$ cat src/rtl/mem_arb_pkg.sv
// Shared types and defaults for the two-port RAM arbiter (mem_arbiter, rr_arb2).
package mem_arb_pkg;

  localparam int ADDR_W_DEFAULT = 9;
  localparam int DATA_W_DEFAULT = 32;
  localparam int STAT_W         = 16;

  typedef enum logic {
    PORT_A = 1'b0,
    PORT_B = 1'b1
  } port_e;

  function automatic logic [STAT_W-1:0] sat_inc(input logic [STAT_W-1:0] value);
    if (value == {STAT_W{1'b1}}) begin
      return value;
    end else begin
      return value + STAT_W'(1);
    end
  endfunction

endpackage

$ cat src/rtl/mem_arbiter_rr_arb2.sv
// Two-way round-robin picker with last-grant memory and a port-B lock that holds off port A.
module rr_arb2
  import mem_arb_pkg::*;
(
  input  logic clk,
  input  logic clear,
  input  logic req_a,
  input  logic req_b,
  input  logic lock_b,
  output logic gnt_a,
  output logic gnt_b
);

  port_e last_r;
  port_e last_nxt;
  logic  locked_r;
  logic  locked_nxt;

  // state register
  always_ff @(posedge clk) begin
    if (clear) begin
      last_r   <= PORT_B;
      locked_r <= 1'b0;
    end else begin
      last_r   <= last_nxt;
      locked_r <= locked_nxt;
    end
  end

  // next state: remember the winner; a B grant re-decides the lock, B going idle releases it
  always_comb begin
    last_nxt   = last_r;
    locked_nxt = locked_r;
    if (gnt_a) begin
      last_nxt = PORT_A;
    end else if (gnt_b) begin
      last_nxt = PORT_B;
    end else begin
      last_nxt = last_r;
    end
    if (gnt_b) begin
      locked_nxt = lock_b;
    end else if (locked_r && !req_b) begin
      locked_nxt = 1'b0;
    end else begin
      locked_nxt = locked_r;
    end
  end

  // grant outputs
  always_comb begin
    gnt_a = 1'b0;
    gnt_b = 1'b0;
    if (clear) begin
      gnt_a = 1'b0;
      gnt_b = 1'b0;
    end else if (locked_r) begin
      gnt_a = 1'b0;
      gnt_b = req_b;
    end else if (req_a && req_b) begin
      gnt_a = (last_r == PORT_B);
      gnt_b = (last_r == PORT_A);
    end else begin
      gnt_a = req_a;
      gnt_b = req_b;
    end
  end

endmodule

$ cat src/rtl/mem_arbiter.sv
// Arbiter/sequencer for a shared 512x32 synchronous RAM with one-cycle read latency.
// Define MEM_ARB_STATS_EN to add saturating grant and conflict counters.
module mem_arbiter
  import mem_arb_pkg::*;
#(
  parameter int ADDR_W = ADDR_W_DEFAULT,
  parameter int DATA_W = DATA_W_DEFAULT
) (
  input  logic              clk,
  input  logic              clear,
  input  logic              req_a,
  input  logic              we_a,
  input  logic [ADDR_W-1:0] addr_a,
  input  logic [DATA_W-1:0] wdata_a,
  output logic              gnt_a,
  output logic              rvalid_a,
  output logic [DATA_W-1:0] rdata_a,
  input  logic              req_b,
  input  logic              we_b,
  input  logic [ADDR_W-1:0] addr_b,
  input  logic [DATA_W-1:0] wdata_b,
  output logic              gnt_b,
  output logic              rvalid_b,
  output logic [DATA_W-1:0] rdata_b,
  input  logic              lock_b,
  output logic [ADDR_W-1:0] ram_address,
  output logic [DATA_W-1:0] ram_data_in,
  output logic              ram_write_enable,
  input  logic [DATA_W-1:0] ram_data_out
`ifdef MEM_ARB_STATS_EN
  ,
  output logic [STAT_W-1:0] grant_cnt_a,
  output logic [STAT_W-1:0] grant_cnt_b,
  output logic [STAT_W-1:0] conflict_cnt
`endif
);

  rr_arb2 u_rr_arb2 (
    .clk    (clk),
    .clear  (clear),
    .req_a  (req_a),
    .req_b  (req_b),
    .lock_b (lock_b),
    .gnt_a  (gnt_a),
    .gnt_b  (gnt_b)
  );

  // RAM drive follows the granted port; idle cycles park on port A with writes disabled
  always_comb begin
    ram_address      = addr_a;
    ram_data_in      = wdata_a;
    ram_write_enable = 1'b0;
    if (gnt_b) begin
      ram_address      = addr_b;
      ram_data_in      = wdata_b;
      ram_write_enable = we_b;
    end else if (gnt_a) begin
      ram_address      = addr_a;
      ram_data_in      = wdata_a;
      ram_write_enable = we_a;
    end else begin
      ram_address      = addr_a;
      ram_data_in      = wdata_a;
      ram_write_enable = 1'b0;
    end
  end

  // read-valid strobes track the RAM's registered-address latency
  always_ff @(posedge clk) begin
    if (clear) begin
      rvalid_a <= 1'b0;
      rvalid_b <= 1'b0;
    end else begin
      rvalid_a <= gnt_a & ~we_a;
      rvalid_b <= gnt_b & ~we_b;
    end
  end

  assign rdata_a = ram_data_out;
  assign rdata_b = ram_data_out;

`ifdef MEM_ARB_STATS_EN
  // saturating usage counters
  always_ff @(posedge clk) begin
    if (clear) begin
      grant_cnt_a  <= '0;
      grant_cnt_b  <= '0;
      conflict_cnt <= '0;
    end else begin
      grant_cnt_a  <= gnt_a ? sat_inc(grant_cnt_a) : grant_cnt_a;
      grant_cnt_b  <= gnt_b ? sat_inc(grant_cnt_b) : grant_cnt_b;
      conflict_cnt <= (req_a && req_b) ? sat_inc(conflict_cnt) : conflict_cnt;
    end
  end
`endif

endmodule

$ cat config.mk
export PLATFORM = ihp-sg13g2
export DESIGN_NAME = mem_arbiter
export DESIGN_NICKNAME = d
export VERILOG_FILES = /design/src/rtl/mem_arb_pkg.sv /design/src/rtl/mem_arbiter_rr_arb2.sv /design/src/rtl/mem_arbiter.sv
export SDC_FILE = /design/constraint.sdc
export NUM_CORES = 1
export LEC_CHECK = 0
export BUFFER_PORTS_ARGS = -buffer_cell sg13g2_buf_4
export CORE_MARGIN = 22
export CORE_UTILIZATION = 30
export DETAILED_ROUTE_END_ITERATION = 8
export PLACE_DENSITY = 0.88
export SYNTH_ARGS = -nofsm -noshare
export SYNTH_HDL_FRONTEND = slang
export SYNTH_HIERARCHICAL = 1
export SYNTH_SLANG_ARGS = --single-unit
$ cat constraint.sdc
create_clock -name clk -period 3.2 [get_ports clk]
set_input_delay 0.8 -clock clk [delete_from_list [all_inputs] [get_ports clk]]
set_output_delay 0.8 -clock clk [all_outputs]
set_load 0.005 [all_outputs]
==> flow_metrics.py, run 1 <==
metrics = {
    "outcome": {
        "run_status": "finished clean",
    },
    "global_routing": {
        "wire_length_of_the_first_global_routing_pass_um": 10100,
        "gr-usage-metal4_pct": 0.0334,
        "maximum_number_of_pins_on_one_net_before_global_route_repair": 9,
        "grt_usage_pct": 6.70,
        "grt_overflow_total": 0,
        "grt_antenna_before_repair": 0,
        "gr-max-usage-layer": "Metal2",
        "global_routing_usage_on_metal2_pct": 14.8,
        "groute.layer.metal3.usage_pct": 12.2,
        "number_of_global_route_vias_before_repair": 1236,
    },
    "synth": {
        "yosysTopAreaCell": "mux2_1",
        "sequential_area_share_after_synthesis_pct": 10.9,
        "syn_area_per_cell_sq_um": 13.6,
        "synth-main-ff-cell": "dfrbpq_1",
        "yosys_register_bits": 4,
        "synth_area_leaders": "mux2_1 37%, buf_1 26%, buf_16 13%",
        "synthesis.yosys.warnings": 4,
        "synth_top_area_share_pct": 37.4,
        "synth_most_common_cell": "buf_1",
        "syn-instance-count": 132,
        "number_of_distinct_library_cells_after_synthesis": 17,
        "post_synth_instance_area_sq_um": 1800,
        "netlist_top_cells_count": "64 x buf_1, 37 x mux2_1, 5 x buf_16, 4 x dfrbpq_1, 4 x mux2_2",
    },
    "cts": {
        "numCtsBuffers": 3,
        "worstSkewPairLatency_ns": 0.16,
        "cts_setup_buffers": 0,
        "clk_path_buf_depth": 2,
        "path_clk_slew_ns": 0.03,
        "tritoncts": "done",
        "post_cts_hold_buffer_count": 0,
        "clk_root_buffer_cell": "buf_4",
        "cts.repair.resized": 0,
        "clkSinkCount": 4,
        "cts_max_level": 1,
    },
    "die": {
        "placementRows": 20,
        "taps": 0,
        "die_area_sq_um": 14700,
        "initial_core_util_pct": 30.7,
        "standard_cell_core_area_sq_um": 5840,
        "fp.dieW_um": 121,
        "io_pins": 231,
        "die_h_um": 121,
    },
    "layout": {
        "final_util_pct": 54.1,
        "final_cell_count_no_fill": 209,
        "area_delta_synth_final_pct": 76.1,
        "fillerInstances": 335,
        "final_layout_size_suffix_gt1_share_pct": 68.4,
        "finalNetCount": 332,
        "antenna_cells": 0,
    },
    "setup_path": {
        "r2r.worst_path.cells": 4,
        "end_kind": "output pin",
        "worst_path_max_delay_cell": "mux2_1",
        "cp_data_required_time_ns": 2.40,
        "timing.critical_path.mode_cell": "buf_4",
        "worst_ep_arrival_time_ns": 1.83,
        "worstSetupPathType": "input port to output pin",
        "critical_path.max_fanout": 8,
        "setup.worst_path.start": "req_b",
        "reg2reg_from": "u_rr_arb2/last_r",
        "setup.worst_path.end": "ram_data_in[29]",
        "worstReg2RegEnd": "rvalid_a",
        "critical_path.cell_chain": "buf_4, nor2b_1, and2_1, buf_2, buf_1, mux2_1, buf_4",
        "cp_slowest_stage_delay_ns": 0.22,
        "reg2reg_slack_ns": 2.44,
        "timing.critical_path.from_type": "input port",
    },
    "pwr": {
        "power.leakage_uw": 0.204,
        "p_int_uw": 220,
        "power.clock.fraction_pct": 17.6,
        "switching_share_pct": 20.1,
        "share_comb_of_total_power_pct": 57.2,
        "p_seq_share_pct": 25.3,
        "worst_ir_drop_vdd_mv": 0.602,
        "netSwitchingPower_uw": 55.3,
        "power_density_nw_per_um2": 87.1,
    },
    "detailed_routing": {
        "drt_first_iter_violations": 34,
        "route.final.wire_length_um": 7320,
        "drt_pass1_iterations": 4,
        "remaining_drc_errors": 0,
        "routedLengthmetal2_um": 3800,
        "route.antenna.remaining_nets": 0,
        "wl_metal4_um": 0,
        "dr_wl_metal3_um": 3520,
        "post_drt_wl_per_cell_um": 35.0,
        "avgViaCountPerCell": 4.82,
        "dr_total_vias": 1008,
    },
    "sta": {
        "worst_slew_margin_rel_pct": 89.2,
        "final-hold-violation-count": 0,
        "setup_viol_count_final": 0,
        "f_max_ghz": 0.380,
        "final.min_clock_period_ns": 2.63,
        "final.setup.tns_ns": 0,
        "grt_setup_unrepaired": "false",
        "max_fanout_violation_count": 0,
        "drv_slew": 0,
        "post_route_hold_slack_ns": 0.352,
        "final_min_period_over_clock_period_pct": 82.3,
        "worstMarginPinSlew_ns": 0.270,
        "worst_clock_skew_ns": 0.000881,
    },
    "placement": {
        "detail_placement_hpwl_um": 6820,
        "port-buffer-count": 134,
        "routabilityCongestion": 0.625,
        "place_inst": 206,
    },
    "min_path": {
        "worst_hold_path_type": "flip-flop to flip-flop",
    },
    "job": {
        "cap_viol_max_count": 0,
    },
}
-- cell usage in the layout, fill, tap and decap left out --
| cell | netlist | final |
|---|---|---|
| buf_4 | 0 | 137 |
| mux2_1 | 37 | 37 |
| buf_1 | 64 | 5 |
| mux2_2 | 4 | 4 |
| dfrbpq_1 | 4 | 4 |
| tiehi | 2 | 4 |
| inv_1 | 3 | 3 |
| nand2_1 | 2 | 2 |
| nor3_1 | 2 | 2 |
| buf_2 | 0 | 2 |
| nor2b_1 | 2 | 2 |
| o21ai_1 | 1 | 1 |
| nor4_1 | 1 | 1 |
| nand3b_1 | 1 | 1 |
| and2_1 | 1 | 1 |
| or2_1 | 1 | 1 |
| a21o_1 | 1 | 1 |
| and3_1 | 1 | 1 |
-- metrics by stage --
stage | power (uW) | area [sq um] | setup slack (ns)
6_report | 275 | 3160 | 0.565
4_1_cts | 279 | 3160 | 0.533
2_1_floorplan | 146 | 1810 | 1.01
3_5_place_dp | 230 | 3120 | 0.535
3_3_place_gp | 228 | 3120 | 0.562
5_1_grt | 290 | 3160 | 0.457
-- worst min path at each step --
stage	start	end	slack, ns	cells after the start
4_1_cts	u_rr_arb2/locked_r	rvalid_a	0.35	3
5_1_grt	u_rr_arb2/locked_r	rvalid_a	0.37	3
2_1_floorplan	u_rr_arb2/locked_r	rvalid_a	0.32	3
3_3_place_gp	u_rr_arb2/locked_r	rvalid_a	0.34	3
3_5_place_dp	u_rr_arb2/locked_r	rvalid_a	0.34	3
6_report	u_rr_arb2/locked_r	rvalid_a	0.35	3
-- logic make-up (layout without fill, tap and decap cells) --
kind of cell / after synthesis / count (layout) / share of synthesized area (%)
buf+inv: 72 / 147 / 39.4
mux: 41 / 41 / 41.8
simple gates: 11 / 11 / 5.86
flops: 4 / 4 / 10.9
other cells: 2 / 4 / 0.808
compound gates: 2 / 2 / 1.21
-- final cells by class --
cell class	count	area, sq um	area share [%]
multi-input combinational	54	878	27.8
clock buffer	3	43.5	1.38
inverter	3	16.3	0.516
tie	4	29.0	0.918
sequential	4	196	6.20
timing repair buffer	141	2000	63.2
-- per-layer routing --
layer   up-vias  share of wire (%)
Metal5        -                  0
Metal3        0                 48
Metal1      527                  -
Metal2      481                 52
Metal4        0                  0
-- critical path, delay by kind of cell --
family / cells / cell delay (ns)
muxes: 1 / 0.22
and+or+nand+nor: 2 / 0.30
buffers and inverters: 4 / 0.52
-- power groups by stage --
stage	Clock, uW	Sequential [uW]	Combinational, uW
after floorplan	0	70.0	75.9
after global placement	0	70.1	158
after detailed placement	0	70.1	160
after CTS	49.0	69.6	161
after global routing	51.2	69.7	169
final	48.3	69.6	157
-- flip-flops by register name, indices dropped and copies added (netlist names) --
register / cells
u_rr_arb2/locked_r: 1
rvalid_b: 1
u_rr_arb2/last_r: 1
rvalid_a: 1
Power figures use the tool's default switching activity.
==> run 2: changes to the inputs <==
- CORE_UTILIZATION: 30 -> 25
- PLACE_DENSITY: 0.88 -> 0.78
- clock period: 3.2 -> 2.4 ns (I/O delays scaled with it)
==> flow_metrics.py, run 2 (synthesis gave the netlist of run 1 again) <==
metrics = {
    "outcome": {
        "run_status": "finished clean",
    },
    "setup_path": {
        "end_kind": "output pin",
        "worstSetupPathType": "input port to output pin",
        "critical_path.cell_chain": "buf_4, nor2b_1, and2_1, buf_1, mux2_1, buf_4",
        "critical_path.max_fanout": 8,
        "setup.worst_path.start": "req_b",
        "timing.critical_path.from_type": "input port",
        "timing.critical_path.mode_cell": "buf_4",
        "cp_slowest_stage_delay_ns": 0.25,
        "reg2reg_from": "u_rr_arb2/locked_r",
        "worst_path_max_delay_cell": "buf_1",
        "worst_ep_arrival_time_ns": 1.54,
        "cp_data_required_time_ns": 1.80,
    },
    "cts": {
        "clk_path_buf_depth": 2,
        "cts.repair.resized": 0,
        "tritoncts": "done",
        "cts_setup_buffers": 0,
        "worstSkewPairLatency_ns": 0.15,
        "cts_max_level": 1,
        "post_cts_hold_buffer_count": 0,
        "clk_root_buffer_cell": "buf_4",
        "clkSinkCount": 4,
        "numCtsBuffers": 3,
        "path_clk_slew_ns": 0.03,
    },
    "layout": {
        "leading_cell_type_in_the_layout_fill_and_taps_excluded": "buf_4",
        "antenna_cells": 0,
        "final_cell_count_no_fill": 209,
        "mostFrequentLayoutCells": "138 x buf_4, 37 x mux2_1, 5 x buf_1",
        "fillerInstances": 437,
        "final_util_pct": 45.3,
        "multi_input_gate_area_sq_um": 878,
        "final_layout_size_suffix_gt1_share_pct": 68.4,
        "area_delta_synth_final_pct": 77.2,
        "seqCellArea_sq_um": 196,
        "finalNetCount": 332,
    },
    "global_routing": {
        "number_of_global_route_vias_before_repair": 1154,
        "grt_usage_pct": 5.81,
        "grt_antenna_before_repair": 0,
        "wire_length_of_the_first_global_routing_pass_um": 9740,
        "maximum_number_of_pins_on_one_net_before_global_route_repair": 9,
        "grt_overflow_total": 0,
    },
    "sta": {
        "post-route-worst-setup-slack_ns": 0.260,
        "final_min_period_over_clock_period_pct": 89.2,
        "worst_clock_skew_ns": 0.00108,
        "max_fanout_violation_count": 0,
        "grt_setup_unrepaired": "false",
        "worst_slew_margin_rel_pct": 89.2,
        "final-hold-violation-count": 0,
        "final.min_clock_period_ns": 2.14,
        "setup_viol_count_final": 0,
        "drv_slew": 0,
        "final.setup.tns_ns": 0,
        "f_max_ghz": 0.467,
        "worstMarginPinSlew_ns": 0.270,
    },
    "detailed_routing": {
        "route.antenna.remaining_nets": 0,
        "drt_pass1_iterations": 4,
        "dr_wl_metal3_um": 3360,
        "route.final.wire_length_um": 7330,
        "drt_first_iter_violations": 25,
        "post_drt_wl_per_cell_um": 35.1,
        "dr_total_vias": 963,
        "avgViaCountPerCell": 4.61,
        "remaining_drc_errors": 0,
        "wl_metal4_um": 73,
        "routedLengthmetal2_um": 3890,
    },
    "die": {
        "placementRows": 22,
        "fp.dieW_um": 129,
        "io_pins": 231,
        "die_h_um": 129,
        "initial_core_util_pct": 25.6,
        "taps": 0,
        "die_area_sq_um": 16600,
        "standard_cell_core_area_sq_um": 7030,
    },
    "pwr": {
        "power.leakage_uw": 0.275,
        "post-layout-total-power_uw": 367,
        "power_density_nw_per_um2": 115,
        "worst_ir_drop_vdd_mv": 0.751,
    },
    "placement": {
        "detailedPlace.worstSlack_ns": 0.233,
        "port-buffer-count": 134,
        "detail_placement_hpwl_um": 6890,
        "place_inst": 206,
        "routabilityCongestion": 0.623,
    },
    "min_path": {
        "hold_path_startpoint": "u_rr_arb2/locked_r",
        "worst_hold_path_type": "flip-flop to flip-flop",
    },
    "job": {
        "cap_viol_max_count": 0,
    },
}
-- run 2: cell types whose count changed in the layout (fill, tap and decap cells not counted) --
cell   delta
buf_8     +1
buf_2     -2
buf_4     +1
-- run 2: layer usage --
| metal | GRT usage (%) | part of all wire (%) | vias to the layer above |
|---|---|---|---|
| Metal3 | 10.1 | 46 | 9 |
| Metal5 | 0 | 0 | - |
| Metal2 | 13.4 | 53 | 427 |
| Metal1 | - | - | 527 |
| Metal4 | 0.0876 | 1.0 | 0 |
-- run 2: layout make-up --
class	count	area share [%]
Timing Repair Buffer	141	63.5
Sequential cell	4	6.16
Multi-Input combinational cell	54	27.6
Clock buffer	3	1.37
Tie cell	4	0.912
Inverter	3	0.513
-- run 2: critical path, delay by kind of cell --
family                 cells  cell delay (ns)
buffers and inverters      3             0.40
AND/OR/NAND/NOR            2             0.32
multiplexers               1             0.22
-- run 2: where the power goes --
part	total, uW	internal [uW]	switching [uW]
combinational	213	158	55.3
clock	61.6	45.3	16.1
sequential	92.9	92.1	0.824
total	367	295	72.2
-- run 2: final timing paths --
path         slack, ns  cells after the start               to
max               0.26                      6  ram_data_in[23]
min               0.37                      3         rvalid_a
max reg2reg       1.39                      6         rvalid_b
min reg2reg       0.37                      3         rvalid_a
-- run 2: per-stage QoR --
step	instance area [sq um]	hold WS, ns
after floorplan	1810	0.321
after global placement	3140	0.340
after detailed placement	3140	0.355
after CTS	3180	0.367
after global routing	3180	0.405
final	3180	0.366
==> run 3: changes to the inputs <==
- PLACE_DENSITY: 0.78 -> 0.79
- SYNTH_HIERARCHICAL: 1 -> default
- clock period: 2.4 -> 1.7 ns (I/O delays scaled with it)
==> flow_metrics.py, run 3 <==
metrics = {
    "cts": {
        "post_cts_hold_buffer_count": 0,
        "numCtsBuffers": 3,
        "cts_max_level": 1,
        "tritoncts": "done",
        "clk_root_buffer_cell": "buf_4",
        "clkSinkCount": 4,
        "path_clk_slew_ns": 0.03,
        "clk_path_buf_depth": 2,
        "worstSkewPairLatency_ns": 0.15,
    },
    "min_path": {
        "worst_hold_path_type": "flip-flop to flip-flop",
    },
    "pwr": {
        "share_comb_of_total_power_pct": 58.7,
        "switching_share_pct": 19.6,
        "power_density_nw_per_um2": 163,
        "netSwitchingPower_uw": 104,
        "p_seq_share_pct": 24.9,
        "power.leakage_uw": 0.248,
        "p_int_uw": 427,
        "power.clock.fraction_pct": 16.5,
        "worst_ir_drop_vdd_mv": 1.08,
    },
    "synth": {
        "sequential_area_share_after_synthesis_pct": 11.2,
        "synth_area_leaders": "mux2_1 38%, buf_1 27%, dfrbpq_1 11%",
        "yosysTopAreaCell": "mux2_1",
        "synth_top_area_share_pct": 38.3,
        "synthesis.yosys.warnings": 1,
        "post_synth_instance_area_sq_um": 1750,
        "yosys_register_bits": 4,
        "netlist_top_cells_count": "64 x buf_1, 37 x mux2_1",
        "number_of_distinct_library_cells_after_synthesis": 16,
        "syn_area_per_cell_sq_um": 13.7,
        "syn-instance-count": 128,
        "synth_most_common_cell": "buf_1",
        "synth-main-ff-cell": "dfrbpq_1",
    },
    "die": {
        "io_pins": 231,
        "taps": 0,
        "initial_core_util_pct": 26.4,
        "die_area_sq_um": 16300,
        "standard_cell_core_area_sq_um": 6630,
        "die_h_um": 128,
        "fp.dieW_um": 128,
        "placementRows": 21,
    },
    "setup_path": {
        "critical_path.cell_chain": "buf_4, nor2b_2, and2_2, buf_4, buf_8, mux2_1, buf_4",
        "reg2reg_slack_ns": 0.80,
        "timing.critical_path.mode_cell": "buf_4",
        "cp_slowest_stage_delay_ns": 0.17,
        "timing.critical_path.from_type": "input port",
        "worstSetupPathType": "input port to output pin",
        "cp_data_required_time_ns": 1.27,
        "worst_path_max_delay_cell": "mux2_1",
        "critical_path.max_fanout": 8,
        "end_kind": "output pin",
        "worst_ep_arrival_time_ns": 1.18,
    },
    "layout": {
        "final_layout_size_suffix_gt1_share_pct": 70.8,
        "antenna_cells": 0,
        "leading_cell_type_in_the_layout_fill_and_taps_excluded": "buf_4",
        "area_delta_synth_final_pct": 86.1,
        "fillerInstances": 399,
        "finalNetCount": 335,
        "mostFrequentLayoutCells": "139 x buf_4, 37 x mux2_1, 6 x buf_1",
        "final_util_pct": 49.2,
    },
    "sta": {
        "drv_slew": 0,
        "max_fanout_violation_count": 0,
        "final.min_clock_period_ns": 1.61,
        "worstMarginPinSlew_ns": 0.175,
        "f_max_ghz": 0.622,
        "setup_viol_count_final": 0,
        "grt_setup_unrepaired": "false",
        "final_min_period_over_clock_period_pct": 94.5,
        "final-hold-violation-count": 0,
        "worst_slew_margin_rel_pct": 93.0,
        "post-route-worst-setup-slack_ns": 0.0931,
        "final.setup.tns_ns": 0,
        "worst_clock_skew_ns": 0.000152,
    },
    "global_routing": {
        "grt_antenna_before_repair": 0,
        "grt_overflow_total": 0,
        "wire_length_of_the_first_global_routing_pass_um": 9130,
        "number_of_global_route_vias_before_repair": 1112,
        "maximum_number_of_pins_on_one_net_before_global_route_repair": 9,
        "grt_usage_pct": 5.48,
    },
    "detailed_routing": {
        "drt_first_iter_violations": 32,
        "drt_pass1_iterations": 3,
        "route.antenna.remaining_nets": 0,
        "route.final.wire_length_um": 7160,
        "avgViaCountPerCell": 4.74,
        "post_drt_wl_per_cell_um": 33.8,
        "remaining_drc_errors": 0,
        "dr_total_vias": 1005,
    },
    "placement": {
        "port-buffer-count": 134,
        "detailedPlace.worstSlack_ns": 0.0197,
        "routabilityCongestion": 0.583,
        "detail_placement_hpwl_um": 6800,
    },
    "outcome": {
        "run_status": "finished clean",
    },
    "job": {
        "cap_viol_max_count": 0,
    },
}
[run 3: cell count changes after synthesis, sizes merged]
cell | previous run | this run
nand2b | 0 | 1
nor2b | 2 | 4
tiehi | 2 | 1
nand2 | 2 | 0
inv | 3 | 1
or2 | 1 | 0
and2 | 1 | 2
nor3 | 2 | 0
[run 3: power by group through the flow]
| stage | clock, uW | sequential [uW] | combinational (uW) |
|---|---|---|---|
| 3_5_place_dp | 0 | 133 | 314 |
| 5_1_grt | 94.8 | 132 | 330 |
| 3_3_place_gp | 0 | 133 | 311 |
| 4_1_cts | 89.8 | 132 | 315 |
| 6_report | 87.6 | 132 | 312 |
| 2_1_floorplan | 0 | 133 | 141 |
[run 3: path summary, 6_finish.rpt]
path               startpoint                 end  depth (start not counted)
min          u_rr_arb2.last_r    u_rr_arb2.last_r                          2
max                     req_b     ram_data_in[14]                          7
max reg2reg  u_rr_arb2.last_r  u_rr_arb2.locked_r                          6
min reg2reg  u_rr_arb2.last_r    u_rr_arb2.last_r                          2
[run 3: kinds of logic after synthesis]
| kind of cell | after synthesis | synth area share [%] |
|---|---|---|
| mux | 41 | 42.9 |
| simple gates | 10 | 5.70 |
| buf+inv | 70 | 38.5 |
| other cells | 1 | 0.415 |
| flops | 4 | 11.2 |
| compound gates | 2 | 1.24 |
[run 3: per-stage QoR]
stage	instance area, sq um	instances	hold slack, ns	total power (uW)
after CTS	3240	211	0.364	537
after floorplan	1770	131	0.325	273
after detailed placement	3200	208	0.350	447
final	3260	212	0.362	531
after global placement	3200	208	0.352	444
after global routing	3260	212	0.396	557
[run 3: cell type report]
class	instances	area [sq um]	share of cell area (%)
Inverter	1	5.44	0.167
Tie cell	4	29.0	0.891
Sequential cell	4	196	6.01
Clock buffer	3	43.5	1.34
Multi-Input combinational cell	53	878	26.9
Timing Repair Buffer	147	2110	64.6
[run 3: metal layers]
layer	wire length [um]	vias up	global-route usage, %
Metal4	36	0	0.235
Metal3	3040	14	8.50
Metal2	4080	462	13.9
Metal1	-	529	-
Metal5	0	-	0
[run 3: repair_timing]
item,CTS,global route
setup endpoints to repair,0,25
gates resized for setup,0,3
endpoints found under the hold margin,0,0
setup buffers,0,1
[run 3: critical path: cells and delay by family]
family	cells	cell delay, ns
buf+inv	4	0.37
mux	1	0.17
simple gates	2	0.22
